`config.mk`:
```
export PLATFORM = ihp-sg13g2
export DESIGN_NAME = mmu_tlb
export DESIGN_NICKNAME = d
export VERILOG_FILES = /design/src/rtl/mmu_tlb.sv
export SDC_FILE = /design/constraint.sdc
export NUM_CORES = 1
export LEC_CHECK = 0
export BUFFER_PORTS_ARGS = -buffer_cell sg13g2_buf_2
export CAP_MARGIN = 25
export CORE_MARGIN = 17
export CORE_UTILIZATION = 56
export DETAILED_ROUTE_END_ITERATION = 6
export GPL_ROUTABILITY_DRIVEN = 0
export PLACE_DENSITY = 0.77
export SLEW_MARGIN = 0
export SYNTH_ARGS = -nofsm -noshare
export SYNTH_HDL_FRONTEND = slang
export SYNTH_SLANG_ARGS = --single-unit
export TNS_END_PERCENT = 100
```
`constraint.sdc`:
```
create_clock -name clk -period 3.65 [get_ports clk]
set_input_delay 0 -clock clk [delete_from_list [all_inputs] [get_ports clk]]
set_output_delay 0 -clock clk [all_outputs]
set_load 0.005 [all_outputs]
```
`src/rtl/mmu_tlb.sv`:
```
// Small fully associative TLB with FIFO replacement, same-cycle update bypass
// and a saturating miss counter.
module mmu_tlb #(
  parameter int  PAGE_NUM_WIDTH = 20,
  parameter int  ENTRIES        = 4,
  localparam int IDX_W          = $clog2(ENTRIES),
  localparam int OFF_W          = 32 - PAGE_NUM_WIDTH
) (
  input  logic                      clk,
  input  logic                      clr,
  input  logic                      stall,
  input  logic                      mmu_en,
  input  logic                      mmu_update,
  input  logic [PAGE_NUM_WIDTH-1:0] vpage_in,
  input  logic [PAGE_NUM_WIDTH-1:0] ppage_in,
  input  logic                      flush,
  input  logic [31:0]               vaddr_in,
  output logic [31:0]               paddr_o,
  output logic                      mmu_error_o,
  output logic [IDX_W-1:0]          hit_idx_o,
  output logic [15:0]               miss_cnt_o
);

  logic [ENTRIES-1:0]        valid_q, valid_d;
  logic [PAGE_NUM_WIDTH-1:0] vpage_q [ENTRIES];
  logic [PAGE_NUM_WIDTH-1:0] vpage_d [ENTRIES];
  logic [PAGE_NUM_WIDTH-1:0] ppage_q [ENTRIES];
  logic [PAGE_NUM_WIDTH-1:0] ppage_d [ENTRIES];
  logic [IDX_W-1:0]          ptr_q, ptr_d;
  logic                      en_q, en_d;
  logic [15:0]               miss_q, miss_d;

  logic [PAGE_NUM_WIDTH-1:0] vpn;
  logic [OFF_W-1:0]          off;
  logic                      st_hit, upd_match, byp_hit, hit, en;
  logic [IDX_W-1:0]          st_idx, upd_idx, wr_idx;
  logic [PAGE_NUM_WIDTH-1:0] ppage_hit;

  assign vpn = vaddr_in[31:OFF_W];
  assign off = vaddr_in[OFF_W-1:0];
  assign en  = mmu_update ? mmu_en : en_q;

  // Descending scan so the lowest matching index wins.
  always_comb begin
    st_hit    = 1'b0;
    st_idx    = '0;
    upd_match = 1'b0;
    upd_idx   = '0;
    for (int i = ENTRIES - 1; i >= 0; i--) begin
      if (valid_q[i] && vpage_q[i] == vpn) begin
        st_hit = 1'b1;
        st_idx = IDX_W'(i);
      end
      if (valid_q[i] && vpage_q[i] == vpage_in) begin
        upd_match = 1'b1;
        upd_idx   = IDX_W'(i);
      end
    end
  end

  // A flush empties the table first, so a simultaneous update always lands at 0.
  assign wr_idx    = flush ? '0 : (upd_match ? upd_idx : ptr_q);
  assign byp_hit   = mmu_update && (vpage_in == vpn);
  assign hit       = byp_hit || st_hit;
  assign ppage_hit = byp_hit ? ppage_in : ppage_q[st_idx];
  assign hit_idx_o = byp_hit ? wr_idx : (st_hit ? st_idx : '0);
  assign miss_cnt_o = miss_q;

  always_comb begin
    paddr_o     = vaddr_in;
    mmu_error_o = 1'b0;
    if (en) begin
      if (hit) begin
        paddr_o = {ppage_hit, off};
      end else begin
        paddr_o     = {{PAGE_NUM_WIDTH{1'b0}}, off};
        mmu_error_o = 1'b1;
      end
    end
  end

  always_comb begin
    valid_d = valid_q;
    vpage_d = vpage_q;
    ppage_d = ppage_q;
    ptr_d   = ptr_q;
    en_d    = en_q;
    miss_d  = miss_q;
    if (!stall) begin
      if (flush) begin
        valid_d = '0;
        ptr_d   = '0;
      end
      if (mmu_update) begin
        en_d = mmu_en;
        if (flush || !upd_match) begin
          vpage_d[wr_idx] = vpage_in;
          ppage_d[wr_idx] = ppage_in;
          valid_d[wr_idx] = 1'b1;
          ptr_d           = wr_idx + IDX_W'(1);
        end else begin
          ppage_d[upd_idx] = ppage_in;
        end
      end
      if (mmu_error_o && miss_q != 16'hFFFF) begin
        miss_d = miss_q + 16'd1;
      end
    end
  end

  always_ff @(posedge clk) begin
    if (clr) begin
      valid_q <= '0;
      ptr_q   <= '0;
      en_q    <= 1'b0;
      miss_q  <= '0;
    end else begin
      valid_q <= valid_d;
      ptr_q   <= ptr_d;
      en_q    <= en_d;
      miss_q  <= miss_d;
    end
  end

  // Page numbers are only meaningful under a valid bit, so they carry no reset.
  always_ff @(posedge clk) begin
    vpage_q <= vpage_d;
    ppage_q <= ppage_d;
  end

endmodule

```
**After elaboration in Yosys (flattened, before gate mapping)**

Cells that the tools add are included.

- Register bits after elaboration: 183
- Input bits: 78
- Output and inout bits: 51

- Add/sub/neg operators: 2
- Order comparisons: 7
- Eq/ne operators: 10
- Mux-type cells: 46
- Bitwise gates (word level): 5
- Reductions and logical operators: 19

Operator list:

| kind | count |
|---|---|
| $bwmux 80 | 3 |
| $eq 20x20->1 | 9 |
| $mux 20 | 5 |
| $demux 20 s2 | 2 |
| $mux 80 | 1 |
| $mux 32 | 2 |
| $bmux 20 s2 | 1 |
| $mux 2 | 15 |
| $add 16x1->16 const B | 1 |
| $mux 4 | 4 |
| $ne 16x16->1 const B | 1 |
| $logic_and 1x1->1 | 13 |
| $mux 1 | 12 |
| $ge 3x3->1 const B | 3 |
| $not 2->3 | 3 |
| $lt 3x1->1 const B | 2 |
| $or 4x4->4 | 1 |
| $reduce_and 2->1 | 2 |
| $lt 2x3->1 const B | 1 |
| $reduce_and 3->1 | 1 |
| $add 2x1->2 const B | 1 |
| $demux 1 s2 | 1 |
| $ge 2x1->1 const B | 1 |
| $logic_or 1x1->1 | 2 |
| other kinds (2) | 2 |

**Longest topological paths before layout**

Gate-level depths: netlist of run 1.

- Depth in word-level cells: 15
- Gate-level depth with buffers: 13
- Depth with buffers taken out: 8

**Worst setup path after synthesis of run 1**

OpenSTA, ideal clock, no wires.

- Path kind: register to register
- From: reg vpage_q[1] in the netlist's numbering
- To: reg vpage_q[1] in the netlist's numbering
- Library setup time: 0.119 ns
- Arrival time: 1.585 ns
- Slack: 1.947 ns
- Stages on the path, launching flop included: 12
- Buffers on the path: 3
- Cells stage by stage: dfrbpq_1 xnor2_1 nand4_1 nor4_2 a21o_2 nand2_2 or4_1 buf_8 or2_1 buf_4 buf_16 mux2_1

- Longest elaborated chain between the ends: 14
- Elaborated cells on any way between the ends: 22
- Those cells by class: 2 x order compare; 1 x eq/ne; 13 x mux; 1 x bitwise; 5 x reduce/logical

RTL lines:

| element | RTL line | RTL |
|---|---|---|
| from (decl) | 25 | `logic [PAGE_NUM_WIDTH-1:0] vpage_q [ENTRIES];` |
| from (signal assigned) | 127 | `vpage_q <= vpage_d;` |
| $eq 20x20->1 | 54 | `if (valid_q[i] && vpage_q[i] == vpage_in) begin` |
| $logic_and 1x1->1 | 54 |  |
| $mux 2 or $mux 1 (tied branches) (4 in a row) | 54 |  |
| $mux 2 (2 in a row) | 62 | `assign wr_idx = flush ? '0 : (upd_match ? upd_idx : ptr_q);` |
| $not 2->3 (not written as such) | 97 | `vpage_d[wr_idx] = vpage_in;` |
| $ge 3x3->1 (not written as such) or $lt 3x1->1 (tied branches) | 97 |  |
| $logic_and 1x1->1 (not written as such) | 97 |  |
| $mux 20 (not written as such) | 97 |  |
| $demux 20 s2 | 97 |  |
| $bwmux 80 | 97 |  |

Parallel ways exist; a longest one is shown, timed or not.
A chain may end at the register's enable or synchronous reset.

**Worst setup path after layout of run 1**

- From: reg vpage_q[8] in the netlist's numbering
- To: out paddr_o[13]

- Longest elaborated chain between the ends: 13
- Elaborated cells on any way between the ends: 18
- Those cells by class: 1 x eq/ne; 14 x mux; 1 x bitwise; 2 x reduce/logical

RTL lines:

| element | RTL line | RTL |
|---|---|---|
| $eq 20x20->1 (*) | 50 | `if (valid_q[i] && vpage_q[i] == vpn) begin` |
| $logic_and 1x1->1 (*) | 50 |  |
| $mux 2 (4 in a row) | 50 |  |
| $not 2->3 (not written as such) | 65 | `assign ppage_hit = byp_hit ? ppage_in : ppage_q[st_idx];` |
| $bmux 20 s2 | 65 |  |
| $mux 20 (not written as such) (2 in a row) | 65 |  |
| $mux 20 | 65 |  |
| $mux 32 (*) | 73 | `if (hit) begin` |
| $mux 32 (*) | 72 | `if (en) begin` |
| to (decl) | 18 | `output logic [31:0] paddr_o,` |

Every way passes the cells marked *; elsewhere a longest branch is shown, timed or not. The select of a mux whose other input is x is not followed.

==> results.yml, run 1 <==
sta:
  rsz0062_at_grt: "false"
  setup_tns_ns: 0
  hold_violations: 0
  fmax_mhz: 349.6
  worst_pin_slew_ns: 0.5560
  report.final.slew_viol_count: 0
  finalClockSkew_ns: 0.009383
  setup_viol: 0
  fanout_violations: 1
  period_share_pct: 78.37
  relSlewSlack_pct: 77.83
  fin_crit_ns: 2.860
cts:
  cts_root_buf: "buf_8"
  clock-sinks: 183
  numCtsBuffers: 49
  clk_pin_slew_ns: 0.03
  cts_tree: "built"
  htree_levels: 5
  cts_buffer_depth: 3
  clk_latency_ns: 0.38
final_layout:
  fin_nets: 1508
  drive_gt1_share_pct: 11.76
  area_delta_synth_final_pct: 17.14
  insertedDiodeCount: 0
  utilization_pct: 66.79
  finalInstanceArea_sq_um: 24120
  filler_cell_count: 1697
floorplan:
  tapCellCount: 0
  dieArea_sq_um: 50950
  core-area_sq_um: 36110
  die_w_microns: 225.7
  start_util_pct: 57.02
  pin_count: 129
  rows: 50
  die_h_microns: 225.7
critical_path:
  required_ns: 3.65
  crit_chain: "xnor2_1, nand4_1, nor4_2, nand4_1, nor2_1, buf_2, buf_1, mux2_1, a21o_1, a21o_1, buf_2"
  cp-end-kind: "primary output"
  startpoint_type: "register"
  cpPeakStageDelay_ns: 0.43
  cp.arrival_ns: 2.86
  ff2ff_setup_slack_ns: 0.95
  reg2reg_depth: 9
  crit_slowest_cell: "nor2_1"
  crit_type: "register to primary output"
  critPathMaxFanout: 8
  r2r-start: "vpage_q[78]"
  critPathBufInv: 3
  reg2reg_to: "vpage_q[73]"
  path_depth: 11
  crit_family: "simple AND/OR/NAND/NOR gates"
drt:
  wl_metal2_mm: 21.47
  vias: 9103
  drtAntennaViolNets: 0
  drtPass1Iterations: 6
  drt_iter0_markers: 698
  wl_per_cell_microns: 31.86
  metal4_wirelength_mm: 3.643
  drc: 0
  wl_metal3_mm: 20.39
  post_drt_via_cell_ratio: 6.335
  wl_mm: 45.79
place:
  io_buffers: 104
  place_hpwl_mm: 36.03
  placed_area_sq_um: 21940
global_route:
  grt_pass1_wl_mm: 68.72
  grt_util_all_layers_pct: 11.85
  grt_pass1_vias: 9365
  grt_max_degree: 17
  antenna_found_initial: 0
  overflow: 0
synth:
  synth_most_common_cell: "dfrbpq_1"
  yosysSeqAreaShare_pct: 43.55
  ys_types: 36
  synth_top_area_share_pct: 43.55
  yosysTopAreaCell: "dfrbpq_1"
  synthTopCellsByArea: "dfrbpq_1 44%, mux2_1 15%, xnor2_1 11%"
  syn_inst: 1093
  ys_seq_elements: 183
  ys.flop_type: "dfrbpq_1"
  synth_commonest_cells: "183 x dfrbpq_1, 171 x mux2_1, 156 x xnor2_1, 63 x nand4_1"
  ys.warnings.count: 1
  avgSynthCellArea_sq_um: 18.83
  synth_area_sq_um: 20590
worst_hold_path:
  hold_depth: 0
  hold_class: "input port to primary output"
  min-delay-start: "vaddr_in[11]"
  whs_endpoint: "paddr_o[11]"
power_and_ir_drop:
  ir_worst_vdd_v: 0.002080
  power_density_nw_per_um2: 237.1
  p_leak_nw: 904.8
status:
  outcome: "finished, violations left"
  violations: "fanout limit"
flow_run:
  maxCapViolations: 0
registers in the layout, summed over array words and instances (netlist names):
| name | count |
|---|---|
| ppage_q | 80 |
| vpage_q | 80 |
| miss_cnt_o | 16 |
| valid_q | 4 |
| ptr_q | 2 |
| en_q | 1 |
layout make-up:
class                      count  area, sq um  area share (%)
clock buffer                  49         1504           6.237
clock inverter                 9        48.99          0.2031
inverter                      34        185.1          0.7674
multi-input combinational    775        10050           41.68
sequential                   183         8965           37.18
tie                          183         1328           5.507
timing repair buffer         204         2032           8.427
cells by family (layout without fill, tap and decap cells):
group,count (synthesis),count (layout),synth area share [%]
flip-flops,183,183,43.55
AO/OA/AOI/OAI,133,133,6.847
multiplexers,171,171,15.07
buffers and inverters,134,296,7.589
AND/OR/NAND/NOR,274,274,13.02
XOR/XNOR,197,197,13.89
other,1,183,0.03526
metal layers:
metal	vias up	global-route usage, %	share of wire (%)
Metal1	4452	-	-
Metal4	38	1.407	8.0
Metal2	4155	27.96	47
Metal3	458	19.07	45
Metal5	-	0.05429	0.62
cells in the final DEF, fill, tap and decap left out, types with 2 or more instances in the layout:
cell	Yosys	layout
a21o_1	30	30
a21oi_1	41	41
a21oi_2	4	4
a221oi_1	10	10
a22oi_1	7	7
and2_1	19	19
and3_1	6	6
and4_1	6	6
buf_1	32	60
buf_16	3	16
buf_2	28	105
buf_8	24	34
dfrbpq_1	183	183
dlygate4sd3_1	0	38
inv_1	34	43
mux2_1	171	171
nand2_1	41	41
nand2_2	2	2
nand2b_1	3	3
nand3_1	38	38
nand3b_1	7	7
nand4_1	63	63
nor2_1	27	27
nor2_2	3	3
nor2b_1	12	12
nor3_1	7	7
nor3_2	2	2
nor4_1	32	32
nor4_2	2	2
o21ai_1	40	40
or4_1	3	3
tiehi	1	183
xnor2_1	156	156
xor2_1	41	41
how the worst max path moves through the flow:
stage	start	endpoint	slack [ns]
global placement	vpage_q[78]	vpage_q[61]	1.01
global route	vpage_q[8]	paddr_o[13]	0.59
detailed placement	vpage_q[78]	vpage_q[63]	1.00
CTS	vpage_q[5]	paddr_o[13]	0.76
finish	vpage_q[8]	paddr_o[13]	0.79
floorplan	vpage_q[1]	vpage_q[1]	1.95
stage by stage:
| step | hold WS, ns | worst slack, ns | total power, mW | instances |
|---|---|---|---|---|
| 6_report | 0.000004181 | 0.7896 | 5.717 | 1437 |
| 5_1_grt | 0.00004694 | 0.5851 | 5.883 | 1437 |
| 4_1_cts | 0.00002019 | 0.7630 | 5.714 | 1437 |
| 3_5_place_dp | 0.00002019 | 1.002 | 3.731 | 1341 |
| 3_3_place_gp | 0.00002019 | 1.010 | 3.713 | 1341 |
| 2_1_floorplan | 0.05346 | 1.947 | 3.548 | 1275 |
timing repair:
item,CTS,global route
hold buffers,38,0
hold endpoints to repair,131,0
gates resized for setup,0,0
setup buffers,0,0
power breakdown:
| group | switching [mW] | internal, mW | total (mW) |
|---|---|---|---|
| Clock | 0.655 | 1.31 | 1.96 |
| Sequential | 0.129 | 2.99 | 3.12 |
| Combinational | 0.321 | 0.316 | 0.637 |
Note: power is estimated with default switching activity, not from simulation.
==> run 2, diff against run 1 <==
--- a/config.mk
+++ b/config.mk
@@ -5,13 +5,14 @@
 export SDC_FILE = /design/constraint.sdc
 export NUM_CORES = 1
 export LEC_CHECK = 0
+export ABC_AREA = 1
 export BUFFER_PORTS_ARGS = -buffer_cell sg13g2_buf_2
 export CAP_MARGIN = 25
 export CORE_MARGIN = 17
 export CORE_UTILIZATION = 56
 export DETAILED_ROUTE_END_ITERATION = 6
 export GPL_ROUTABILITY_DRIVEN = 0
-export PLACE_DENSITY = 0.77
+export PLACE_DENSITY = 0.75
 export SLEW_MARGIN = 0
 export SYNTH_ARGS = -nofsm -noshare
 export SYNTH_HDL_FRONTEND = slang
==> constraint.sdc (replaced) <==
create_clock -name clk -period 2.7 [get_ports clk]
set_input_delay 0 -clock clk [delete_from_list [all_inputs] [get_ports clk]]
set_output_delay 0 -clock clk [all_outputs]
set_load 0.005 [all_outputs]
==> results.yml, run 2 <==
drt:
  vias: 15350
  post_drt_via_cell_ratio: 6.284
  drtAntennaViolNets: 0
  drtPass1Iterations: 5
  wl_per_cell_microns: 29.36
  drc: 0
  drt_iter0_markers: 1429
  wl_mm: 71.74
critical_path:
  r2r-start: "vpage_q[71]"
  crit_top_cell: "nand2_1"
  crit_start: "vpage_q[64]"
  reg2reg_to: "vpage_q[67]"
  crit_chain: "xnor2_1, nand3_1, nor3_1, nand3b_1, buf_1, buf_1, buf_1, nand3_1, nand3_1, nand2_1, nand2_1, nand2_1, nand2_1, buf_2"
  startpoint_type: "register"
  cp-end-kind: "primary output"
  crit_type: "register to primary output"
  ff2ff_setup_slack_ns: 0.37
  cpPeakStageDelay_ns: 0.28
  crit_family: "simple AND/OR/NAND/NOR gates"
  critPathMaxFanout: 8
  required_ns: 2.70
  cp.arrival_ns: 2.49
  reg2reg_depth: 15
  critPathBufInv: 4
  crit_slowest_cell: "dfrbpq_1"
worst_hold_path:
  min-delay-start: "vaddr_in[6]"
  whs_endpoint: "paddr_o[6]"
  hold_class: "input port to primary output"
  hold_depth: 0
final_layout:
  insertedDiodeCount: 0
  drive_gt1_share_pct: 9.046
  fin_nets: 2514
  final_cells: 2443
  most-common-layout-cells: "629 x nand2_1, 216 x o21ai_1, 207 x nor2_1"
  layout_commonest_cell: "nand2_1"
  area_delta_synth_final_pct: 12.40
power_and_ir_drop:
  p_leak_nw: 1153
  ir_worst_vdd_v: 0.009729
  comb_power_share_pct: 16.8
  total_power_mw: 8.697
  pwr-share-seq_pct: 51.9
  p_int_mw: 6.537
  p_clk_share_pct: 31.3
  swShare_pct: 24.83
  p_switching_mw: 2.160
  power_density_nw_per_um2: 300.9
synth:
  synth_commonest_cells: "629 x nand2_1, 216 x o21ai_1, 207 x nor2_1, 183 x dfrbpq_1, 169 x nand3_1"
  synth_area_sq_um: 25710
  syn_inst: 2120
  avgSynthCellArea_sq_um: 12.13
  ys_seq_elements: 183
  synth_top_area_share_pct: 34.86
  yosysTopAreaCell: "dfrbpq_1"
  ys.flop_type: "dfrbpq_1"
  synth_most_common_cell: "nand2_1"
  yosysSeqAreaShare_pct: 34.86
  ys_types: 35
  ys.warnings.count: 1
  synthTopCellsByArea: "dfrbpq_1 35%, nand2_1 18%, o21ai_1 7.6%"
global_route:
  grt_pass1_vias: 14380
  grt_max_degree: 17
  antenna_found_initial: 0
  overflow: 0
  grt_util_all_layers_pct: 15.20
  grt_pass1_wl_mm: 106.0
sta:
  hold_violations: 0
  period_share_pct: 92.28
  finalClockSkew_ns: 0.01878
  worst_slack_ns: 0.2084
  fmax_mhz: 401.4
  fanout_violations: 1
  relSlewSlack_pct: 80.65
  worst_pin_slew_ns: 0.4851
  report.final.slew_viol_count: 0
  setup_viol: 0
  fin_crit_ns: 2.492
  setup_tns_ns: 0
  rsz0062_at_grt: "false"
cts:
  numCtsBuffers: 49
  cts_root_buf: "buf_8"
  cts_tree: "built"
  cts_buffer_depth: 3
  clk_latency_ns: 0.38
  clock-sinks: 183
  clk_pin_slew_ns: 0.03
  htree_levels: 5
floorplan:
  pin_count: 129
  rows: 56
  tapCellCount: 0
  dieArea_sq_um: 61650
  core-area_sq_um: 45210
  die_w_microns: 248.3
  start_util_pct: 56.87
  die_h_microns: 248.3
place:
  post-place-cells: 2346
  io_buffers: 104
  place_hpwl_mm: 57.16
  dp_slack_ns: 0.4424
status:
  outcome: "finished, violations left"
  violations: "fanout limit"
flow_run:
  maxCapViolations: 0
[run 2: cell types whose count changed after synthesis, sizes merged, moves of 47 or more]
cell	before	now
o21ai	40	216
xnor2	156	49
buf	100	178
inv	34	172
mux2	171	0
nor2	30	217
nand3	38	169
nor3	9	56
nand2	43	637
[run 2: stage by stage]
step	utilization [%]	hold WS, ns	instance area (sq um)
floorplan	-	0.05346	27030
global placement	59.07	0.00002019	26710
detailed placement	59.07	0.00002019	26710
CTS	63.91	0.00002019	28900
global route	63.92	0.00004421	28900
finish	63.92	0.000004171	28900
[run 2: power by group through the flow]
stage	sequential [mW]	combinational (mW)	clock [mW]
5_1_grt	4.54	1.60	2.86
3_5_place_dp	4.53	1.36	0
2_1_floorplan	4.34	1.16	0
3_3_place_gp	4.53	1.33	0
4_1_cts	4.50	1.40	2.73
6_report	4.51	1.46	2.73
[run 2: cell type report]
cell class / count / area, sq um
Fill cell: 2494 / 16310
Sequential cell: 183 / 8965
Multi-Input combinational cell: 1586 / 13540
Clock buffer: 49 / 1504
Clock inverter: 9 / 48.99
Tie cell: 183 / 1328
Timing Repair Buffer: 261 / 2464
Inverter: 172 / 1052
[run 2: how the worst max path moves through the flow]
stage                          endpoint  depth (start not counted)  slack, ns
after floorplan           miss_cnt_o[5]                         17       1.14
after global placement      vpage_q[70]                         17       0.49
after detailed placement    vpage_q[75]                         17       0.44
after CTS                   paddr_o[18]                         20       0.20
after global routing        paddr_o[22]                         17       0.02
final                       paddr_o[25]                         14       0.21
[run 2: per-layer routing]
layer | global-route usage, % | routed length, microns | vias up | part of all wire, %
Metal1 | - | - | 7336 | -
Metal2 | 35.45 | 31010 | 6784 | 43
Metal3 | 24.01 | 30900 | 1138 | 43
Metal4 | 2.712 | 9173 | 94 | 13
Metal5 | 0.08431 | 653 | - | 0.91
[run 2: kinds of logic after synthesis]
kind of cell	Yosys count	synth area share (%)
and+or+nand+nor	1231	38.32
xor gates and xnor gates	78	4.403
DFF	183	34.86
AOI/OAI and AO/OA	277	9.934
buffers and inverters	350	12.45
other	1	0.02822
[run 2: timing repair]
| action | in CTS | in global routing |
|---|---|---|
| setup buffers | 0 | 0 |
| resized for setup | 0 | 3 |
| hold buffers | 39 | 0 |
| endpoints found under the hold margin | 131 | 0 |
| setup endpoints to repair | 0 | 6 |
==> run 3, diff against run 2 <==
--- a/config.mk
+++ b/config.mk
@@ -6,13 +6,14 @@
 export NUM_CORES = 1
 export LEC_CHECK = 0
 export ABC_AREA = 1
-export BUFFER_PORTS_ARGS = -buffer_cell sg13g2_buf_2
 export CAP_MARGIN = 25
 export CORE_MARGIN = 17
 export CORE_UTILIZATION = 56
 export DETAILED_ROUTE_END_ITERATION = 6
+export DONT_BUFFER_PORTS = 1
 export GPL_ROUTABILITY_DRIVEN = 0
-export PLACE_DENSITY = 0.75
+export PLACE_DENSITY = 0.72
+export SETUP_SLACK_MARGIN = 0.3
 export SLEW_MARGIN = 0
 export SYNTH_ARGS = -nofsm -noshare
 export SYNTH_HDL_FRONTEND = slang
==> results.yml, run 3 (synthesis results as in run 2) <==
floorplan:
  start_util_pct: 56.87
  rows: 56
  tapCellCount: 0
  die_h_microns: 248.3
  dieArea_sq_um: 61650
  pin_count: 129
  core-area_sq_um: 45210
  die_w_microns: 248.3
sta:
  fin_crit_ns: 2.271
  report.final.slew_viol_count: 0
  fmax_mhz: 440.4
  period_share_pct: 84.10
  setup_tns_ns: 0
  fanout_violations: 1
  finalClockSkew_ns: 0.01320
  worst_pin_slew_ns: 0.4200
  setup_viol: 0
  rsz0062_at_grt: "true"
  worst_hold_slack_ns: 0.000004449
  relSlewSlack_pct: 83.25
  hold_violations: 0
critical_path:
  cp.arrival_ns: 2.27
  critPathMaxFanout: 7
  crit_family: "buffers and inverters"
  crit_chain: "dlygate4sd3_1, inv_4, buf_1, nand2_1, nand2_1, nor3_1, nand2_1, nor2_1, nand3_1, inv_1, a21oi_2, buf_1, nand3_1, nand3_1, o21ai_1"
  startpoint_type: "input port"
  crit_type: "input port to primary output"
  critPathBufInv: 5
  ff2ff_setup_slack_ns: 0.47
  r2r-start: "vpage_q[71]"
  required_ns: 2.70
  cp-end-kind: "primary output"
  reg2reg_to: "ppage_q[29]"
  cpPeakStageDelay_ns: 0.42
  crit_slowest_cell: "dlygate4sd3_1"
  reg2reg_depth: 16
drt:
  wl_per_cell_microns: 32.07
  wl_mm: 75.21
  drc: 0
  metal4_wirelength_mm: 8.760
  vias: 15460
  wl_metal2_mm: 30.80
  drtAntennaViolNets: 0
  drtPass1Iterations: 5
  post_drt_via_cell_ratio: 6.594
  drt_iter0_markers: 1549
  wl_metal3_mm: 33.96
final_layout:
  fin_nets: 2416
  drive_gt1_share_pct: 5.842
  most-common-layout-cells: "626 x nand2_1, 216 x o21ai_1, 206 x nor2_1"
  layout_commonest_cell: "nand2_1"
  insertedDiodeCount: 0
  final_cells: 2345
  utilization_pct: 62.24
  area_delta_synth_final_pct: 9.434
global_route:
  grt_pass1_wl_mm: 108.6
  grt_pass1_vias: 14230
  grt_max_degree: 17
  grt_util_all_layers_pct: 15.81
  overflow: 0
  antenna_found_initial: 0
place:
  io_buffers: 0
  place_hpwl_mm: 56.48
  post-place-cells: 2225
power_and_ir_drop:
  ir_worst_vdd_v: 0.01638
  power_density_nw_per_um2: 304.0
  p_leak_nw: 1188
status:
  violations: "fanout limit"
  outcome: "finished, violations left"
cts:
  cts_buffer_depth: 3
  numCtsBuffers: 49
  cts_tree: "built"
  htree_levels: 5
  clk_latency_ns: 0.38
  cts_root_buf: "buf_8"
  clock-sinks: 183
worst_hold_path:
  hold_class: "input port to primary output"
  hold_depth: 0
  min-delay-start: "vaddr_in[5]"
  whs_endpoint: "paddr_o[5]"
flow_run:
  maxCapViolations: 0
## run 3: cell count changes in the layout (fill, tap and decap cells not counted), sizes merged
| cell | delta |
|---|---|
| dlygate4sd3 | +6 |
| buf | -104 |
## run 3: how the worst max path moves through the flow
stage	start	end	depth (start not counted)
2_1_floorplan	miss_cnt_o[0]	miss_cnt_o[5]	17
3_3_place_gp	vpage_q[71]	vpage_q[60]	15
3_5_place_dp	vpage_q[71]	vpage_q[30]	16
4_1_cts	valid_q[1]	paddr_o[12]	13
5_1_grt	vpage_in[13]	paddr_o[16]	15
6_report	vpage_in[13]	paddr_o[12]	15
## run 3: layout make-up
type / count / area, sq um
Fill cell: 2531 / 17080
Multi-Input combinational cell: 1586 / 13560
Sequential cell: 183 / 8969
Timing Repair Buffer: 163 / 1671
Clock buffer: 49 / 1504
Tie cell: 183 / 1328
Inverter: 172 / 1054
Clock inverter: 9 / 48.99
## run 3: report_power, final
group / switching [mW] / total (mW) / internal (mW)
Sequential: 0.275 / 4.49 / 4.21
Clock: 0.956 / 2.73 / 1.77
Combinational: 0.815 / 1.34 / 0.523
## run 3: timing repair
| item | 4_1_cts | 5_1_grt |
|---|---|---|
| pin swaps | 1 | 6 |
| gates cloned | 0 | 0 |
| setup endpoints to repair | 13 | 78 |
| gates resized for setup | 1 | 14 |
| hold buffers | 45 | 0 |
| setup buffers | 1 | 15 |
| endpoints found under the hold margin | 174 | 0 |
## run 3: through the flow
stage                     setup slack (ns)  cell area [sq um]  total power [mW]
after CTS                           0.3029              27940             8.501
after global placement              0.4794              25640             5.704
final                               0.4294              28140             8.554
after floorplan                      1.139              27030             5.503
after global routing                0.2843              28140             8.854
after detailed placement            0.3828              25640             5.734
## run 3: per-layer routing
metal / GRT usage (%) / share of wire (%) / vias to the layer above
Metal5: 0.5565 / 2.2 / -
Metal4: 2.311 / 12 / 158
Metal3: 26.19 / 45 / 1184
Metal2: 35.25 / 41 / 6984
Metal1: - / - / 7136
